==> src/rtl/gram_matrix_sequencer.sv <==
// Gram matrix G = A x A^T for a 4x4 unsigned matrix, using one shared
// multiply-accumulate unit sequenced over all 16 elements, row-major output.
module gram_matrix_sequencer #(
    parameter int DW   = 8,
    parameter int ACCW = 2*DW+2
) (
    input  logic            Clock,
    input  logic            Reset,
    input  logic            in_valid,
    output logic            in_ready,
    input  logic [DW-1:0]   a,
    input  logic [DW-1:0]   b,
    input  logic [DW-1:0]   c,
    input  logic [DW-1:0]   d,
    output logic            out_valid,
    input  logic            out_ready,
    output logic [ACCW-1:0] out_data,
    output logic [1:0]      out_row,
    output logic [1:0]      out_col,
    output logic            busy,
    output logic            done
);

    typedef enum logic [1:0] {
        LOAD    = 2'd0,
        MAC     = 2'd1,
        PRESENT = 2'd2
    } state_t;

    state_t            state_q, state_d;
    logic [1:0]        row_cnt_q, row_cnt_d;
    logic [1:0]        i_q, i_d;
    logic [1:0]        j_q, j_d;
    logic [1:0]        k_q, k_d;
    logic [ACCW-1:0]   acc_q, acc_d;
    logic [ACCW-1:0]   out_data_q, out_data_d;
    logic [DW-1:0]     rows_q [4][4];

    logic              load_fire;
    logic [2*DW-1:0]   prod;
    logic [ACCW-1:0]   sum;

    // Both operands zero-extended so the product keeps its full 2*DW width.
    assign prod = {{DW{1'b0}}, rows_q[i_q][k_q]} * {{DW{1'b0}}, rows_q[j_q][k_q]};
    assign sum  = acc_q + {{(ACCW-2*DW){1'b0}}, prod};

    assign out_data = out_data_q;
    assign out_row  = i_q;
    assign out_col  = j_q;

    always_comb begin
        // NOTE: every signal gets a default first so no path leaves one unassigned (no latches).
        state_d    = state_q;
        row_cnt_d  = row_cnt_q;
        i_d        = i_q;
        j_d        = j_q;
        k_d        = k_q;
        acc_d      = acc_q;
        out_data_d = out_data_q;
        in_ready   = 1'b0;
        out_valid  = 1'b0;
        busy       = 1'b0;
        done       = 1'b0;
        load_fire  = 1'b0;

        case (state_q)
            LOAD: begin
                in_ready  = Reset;
                busy      = (row_cnt_q != 2'd0);
                load_fire = in_valid && Reset;
                if (load_fire) begin
                    row_cnt_d = row_cnt_q + 2'd1;
                    if (row_cnt_q == 2'd3) begin
                        state_d = MAC;
                        i_d     = 2'd0;
                        j_d     = 2'd0;
                        k_d     = 2'd0;
                        acc_d   = '0;
                    end
                end
            end
            MAC: begin
                busy = 1'b1;
                if (k_q == 2'd3) begin
                    out_data_d = sum;
                    acc_d      = '0;
                    k_d        = 2'd0;
                    state_d    = PRESENT;
                end else begin
                    acc_d = sum;
                    k_d   = k_q + 2'd1;
                end
            end
            PRESENT: begin
                busy      = 1'b1;
                out_valid = Reset;
                if (out_ready) begin
                    k_d   = 2'd0;
                    acc_d = '0;
                    if (i_q == 2'd3 && j_q == 2'd3) begin
                        done      = Reset;
                        state_d   = LOAD;
                        row_cnt_d = 2'd0;
                        i_d       = 2'd0;
                        j_d       = 2'd0;
                    end else begin
                        state_d = MAC;
                        j_d     = j_q + 2'd1;
                        if (j_q == 2'd3) i_d = i_q + 2'd1;
                    end
                end
            end
            default: state_d = LOAD;
        endcase
    end

    // NOTE: sequential state uses non-blocking assignments so all registers update together.
    always_ff @(posedge Clock) begin
        if (!Reset) begin
            state_q    <= LOAD;
            row_cnt_q  <= 2'd0;
            i_q        <= 2'd0;
            j_q        <= 2'd0;
            k_q        <= 2'd0;
            acc_q      <= '0;
            out_data_q <= '0;
        end else begin
            state_q    <= state_d;
            row_cnt_q  <= row_cnt_d;
            i_q        <= i_d;
            j_q        <= j_d;
            k_q        <= k_d;
            acc_q      <= acc_d;
            out_data_q <= out_data_d;
        end
    end

    // NOTE: the row buffer is not reset; every entry is rewritten before MAC reads it.
    always_ff @(posedge Clock) begin
        if (load_fire) begin
            rows_q[row_cnt_q][0] <= a;
            rows_q[row_cnt_q][1] <= b;
            rows_q[row_cnt_q][2] <= c;
            rows_q[row_cnt_q][3] <= d;
        end
    end

endmodule

==> config.mk <==
export PLATFORM = ihp-sg13g2
export DESIGN_NAME = gram_matrix_sequencer
export DESIGN_NICKNAME = d
export VERILOG_FILES = /design/src/rtl/gram_matrix_sequencer.sv
export SDC_FILE = /design/constraint.sdc
export NUM_CORES = 1
export LEC_CHECK = 0
export CAP_MARGIN = 20
export CORE_ASPECT_RATIO = 1.75
export CORE_MARGIN = 20
export CORE_UTILIZATION = 52
export DETAILED_ROUTE_END_ITERATION = 10
export DONT_BUFFER_PORTS = 1
export MAX_ROUTING_LAYER = Metal4
export PLACE_DENSITY = 0.66
export SETUP_SLACK_MARGIN = 0.4
export SYNTH_ARGS = -nofsm -noshare
export SYNTH_HDL_FRONTEND = slang
export SYNTH_SLANG_ARGS = --single-unit
==> constraint.sdc <==
create_clock -name Clock -period 6.05 [get_ports Clock]
set_input_delay 0.3025 -clock Clock [delete_from_list [all_inputs] [get_ports Clock]]
set_output_delay 0.3025 -clock Clock [all_outputs]
set_load 0.02 [all_outputs]
======== Word level (Yosys, flattened, before mapping) ========
Memories as Yosys holds them, arrays and structs flattened. A register that Yosys moved wholly into a read port is not among the register bits.
Index checks and enable logic that the tools add are counted.
storage, ports and cells
  register bits ........................... 46
  bits in writable memories ............... 128
  input port bits ......................... 36
  output and inout bits ................... 26
  word-level logic and storage cells ...... 87
  memories ................................ 1
memories
  name    words  bits a word  rd ports  clocked after memory_dff  write ports  line  source
  rows_q  4      32           2         2                         1            37    logic [DW-1:0] rows_q [4][4];
operators by class
  add/subtract/negate cells ............... 5
  multiply operators ...................... 1
  $lt $le $gt $ge ......................... 1
  equal/unequal tests ..................... 12
  mux-type cells .......................... 46
  bitwise gates (word level) .............. 1
  reductions and logical operators ........ 13
operator list
  cell                                                              number
  18-bit two-way mux                                                4
  18-bit one-hot mux with 3 select lines                            1
  2-bit two-way mux                                                 20
  8-bit binary-select mux with 2-bit select                         2
  8-bit two-way mux                                                 4
  18-bit by 16-bit adder with 18-bit output                         1
  8-bit by 8-bit multiplier with 16-bit output                      1
  4-bit AND reduction                                               4
  2-bit one-hot mux with 2 select lines                             3
  2-bit one-hot mux with 3 select lines                             2
  2-bit == test (second input constant)                             5
  2-bit inequality test (second input constant)                     5
  1-bit two-way mux                                                 9
  2-bit by 1-bit adder with 2-bit output (second input constant)    4
  5-bit AND reduction                                               1
  2-bit nonzero test                                                2
  3-bit >= comparator (second input constant)                       1
  3-bit inequality test (second input constant)                     1
  2-bit NOT with 3-bit output                                       1
  3-bit nonzero test                                                1
  2-bit by 1-bit == test with 1-bit output (second input constant)  1
  1-bit logical AND                                                 2
  2-bit logical NOT                                                 1
  1-bit one-hot mux with 2 select lines                             1
  other kinds (2)                                                   2

======== Logic depth before layout (Yosys ltp) ========
  depth in word-level cells ............... 8
  depth in mapped cells ................... 26
  depth with buffers taken out ............ 18

======== Worst setup path before layout ========
Ideal clock, no wire load.
  path type ............................... register to register
  from .................................... reg (tool-made name)
  to ...................................... reg out_data_q[15], in the netlist out_data[15]
  setup time .............................. 0.127 ns
  arrival time ............................ 3.152 ns
  required time ........................... 5.923 ns
  path slack .............................. 2.772 ns
  stages on the path, launching flop included .. 25
  path buffers ............................ 6
  period minus slack after synthesis ...... 3.278 ns
  path through ............................ dfrbpq_1 > buf_16 > buf_16 > mux4_1 > mux4_1 > buf_8 > and2_1 > buf_8 > xnor2_1 > xor2_1 > xor2_1 > buf_8 > and4_1 > nor4_2 > and4_1 > xor2_1 > o21ai_1 > a221oi_1 > o21ai_1 > a21oi_2 > o21ai_1 > a221oi_1 > buf_2 > or4_1 > nand3_1
RTL lines
  what                  line  source
  end signal, assigned  134   out_data_q <= out_data_d;
  end, declared         36    logic [ACCW-1:0] out_data_q, out_data_d;

==> metrics.csv <==
stage,metric,value,unit
final_layout,P&R area growth vs syn,9.38,%
routing,post-DR wirelength/cell,29.3,um
final_layout,FF/Latch Area,0.00872,mm^2
final_layout,Nets,1505,
hold_path,Hold Startpoint,Reset,
run_status,outcome,finished with violations,
timing,Setup Viol. Count Final,0,
grt,GRT overflow,0,
final_layout,multi-input logic area,0.0128,mm^2
hold_path,worst min path class,in2reg,
run_status,violated checks,max-fanout violations,
clocking,post-CTS sizing,0,
floorplan,die height,323,um
clocking,clk slew on worst S/H paths,0.02,ns
timing,Setup TNS Final,0,ns
logic_synthesis,Netlist Area Pre-Place,0.0238,mm^2
timing,clock skew,0.0364,ns
placement,gpl congestion,0.598,
timing,max-fanout violation count,2,
critical_path,Setup CP Type,reg2reg,
grt,vias in the first global route,9338,
logic_synthesis,YS warnings,1,
power,Leak,1360,nW
floorplan,core footprint,0.0451,mm^2
routing,Final ANT Viol Nets,0,
final_layout,layout cell share with drive strength beyond 1,4.66,%
final_layout,fillers,2368,
floorplan,Tapcell Cnt,0,
timing,RSZ-0062 raised after global routing,no,
final_layout,n_diodes,0,
clocking,Clock Path Buffers,3,
routing,Initial DRC Count,444,
routing,Via density,6.53,
run,max-cap viol count,0,
clocking,worst-skew pair later-pin latency,0.32,ns
final_layout,Final Instance Area,0.0260,mm^2
logic_synthesis,top-area cell type share of the netlist area,36.7,%
power,pwr/cell area,207,mW/mm^2
placement,PortBufs,0,
logic_synthesis,Synth Register Bits,178,
critical_path,critical path required time,6.24,ns
grt,GRT Overall Usage,12.2,%
clocking,CTS sink count,178,
critical_path,RR Endpoint,acc_q[15],
clocking,CTS buffer count,49,
logic_synthesis,"Seq/Total Area, Yosys",36.7,%
floorplan,Chip Width,202,um
critical_path,crit end category,flop,
logic_synthesis,Synth Area per Inst,18.1,um^2
timing,measured slew at the worst slew-check pin,0.617,ns
hold_path,Hold Path Depth,2,
clocking,# H-tree levels,5,
timing,min Tclk post-route,4.56,ns
placement,detailed placement HPWL,34300,um
critical_path,Critical Path Fanout Max,8,
routing,DR DRC count,0,
clocking,CTS tree,built,
final_layout,most frequent cells in the layout,"dfrbpq_1, tiehi, mux2_1",
timing,fin crit share,75.4,%
floorplan,row cnt,74,
critical_path,R2R setup slack,1.49,ns
critical_path,Crit path arrival time,4.75,ns
floorplan,Initial Util,52.7,%
logic_synthesis,Cells after Synth,1312,
power,Power Total,0.00538,W
grt,largest net degree at the start of global routing,22,
grt,wire length of the first global-routing pass,65900,um
timing,Peak Freq,219,MHz
critical_path,R2R depth,21,
floorplan,I/O pin count,62,
critical_path,Critical Path Start Type,flop,
grt,initial antenna violation count,1,
hold_path,Worst Hold End,k_q[1],
placement,Placed Area,0.0236,mm^2
logic_synthesis,Area contributors post-synth,"dfrbpq_1, mux4_1, mux2_1",
power,Max VDD drop,4710,uV
routing,WL final,43400,um
timing,fin. max-slew vios,0,
logic_synthesis,Netlist cell types,40,
timing,endpoints failing hold,0,
logic_synthesis,"area leader, netlist",dfrbpq_1,
clocking,Root Driver,buf_16,
routing,vias post-DR,9670,
logic_synthesis,ys flop type,dfrbpq_1,
routing,drt pass-1 iters,4,
timing,slew margin rel.,75.4,%
floorplan,die area,0.0651,mm^2
[critical path, cell delays in order (launching register included)]
cell and delay [ns]:
dfrbpq_1 0.36, buf_1 0.39, buf_1 0.34, mux4_1 0.30, mux4_1 0.33, buf_1 0.19, nand2_2 0.07, xor2_1 0.13
xnor2_1 0.18, xor2_1 0.20, xor2_1 0.28, or4_1 0.17, nand4_1 0.14, o21ai_1 0.16, nand3_1 0.16, o21ai_1 0.07
o21ai_1 0.14, a21oi_2 0.17, o21ai_1 0.15, a221oi_1 0.28, or4_1 0.17, nand3_1 0.07
[logic make-up after synthesis]
group / after synthesis / synth area share [%]
xor gates and xnor gates: 121 / 7.39
AOI/OAI and AO/OA: 224 / 9.77
and+or+nand+nor: 394 / 14.5
buffers and inverters: 185 / 9.22
DFF: 178 / 36.7
muxes: 209 / 22.4
other: 1 / 0.0305
[layout make-up]
| class | count | share of cell area (%) |
|---|---|---|
| multi-input cells | 948 | 49.4 |
| flip-flops and latches | 178 | 33.5 |
| clock buffers | 49 | 8.55 |
| tie cells | 178 | 4.97 |
| repair buffers | 82 | 2.54 |
| inverters | 32 | 0.677 |
| clock inverters | 14 | 0.293 |
[where the power goes]
| part | switching, W | total (W) | internal [W] |
|---|---|---|---|
| clock network | 0.000458 | 0.00164 | 0.00118 |
| registers | 0.0000908 | 0.00191 | 0.00182 |
| logic | 0.00105 | 0.00183 | 0.000778 |
| total | 0.00160 | 0.00538 | 0.00378 |
[state kept, by name (all words and copies together), names as in the netlist, named ones only]
name / count
row_cnt_q: 2
acc_q: 18
out_row: 2
k_q: 2
state_q: 2
out_col: 2
rows_q: 128
out_data: 18
[per-layer routing]
layer	track usage, %	wire [um]	vias up	part of all wire, %
Metal1	-	-	4997	-
Metal2	24.3	25200	4381	58
Metal3	12.1	16200	292	37
Metal4	0.269	2000	0	4.6
Metal5	-	0	-	0
[stage by stage]
stage	util [%]	setup slack, ns	cells	hold WS, ns
floorplan	-	2.77	1489	0.292
CTS	57.4	1.49	1474	0.0349
finish	57.6	1.49	1481	0.108
global route	57.6	1.20	1481	-0.0000276
detailed placement	52.3	1.51	1411	0.318
global placement	52.3	1.57	1411	0.310
[synthesized netlist by cell type (5+ instances only)]
cell and instances:
nand2b_1 20, a21o_1 35, nand3b_1 6, o21ai_1 68, and2_1 33, buf_4 18, buf_16 9, buf_1 81
nand2_1 113, nand3_1 40, and4_1 5, or2_1 15, dfrbpq_1 178, or3_1 5, a221oi_1 7, xor2_1 35
buf_8 24, a22oi_1 54, nor3_1 22, a21oi_1 55, buf_2 21, nor2b_1 11, mux4_1 77, inv_1 31
xnor2_1 86, nor2_1 85, mux2_1 132, nand4_1 13, and3_1 6
[what timing repair did]
item / 4_1_cts / 5_1_grt
setup buffers: 0 / 0
hold endpoints to repair: 0 / 23
hold buffers: 0 / 7
[worst max-delay path by stage]
| stage | from | to | slack (ns) | cells past startpoint |
|---|---|---|---|---|
| global placement | flop | out_data[15] | 1.57 | 20 |
| CTS | flop | acc_q[15] | 1.49 | 20 |
| detailed placement | flop | acc_q[15] | 1.51 | 20 |
| floorplan | flop | out_data[15] | 2.77 | 24 |
| global route | flop | out_data[15] | 1.20 | 20 |
| finish | flop | acc_q[15] | 1.49 | 21 |
No activity file was read; power rests on OpenSTA's default activity.
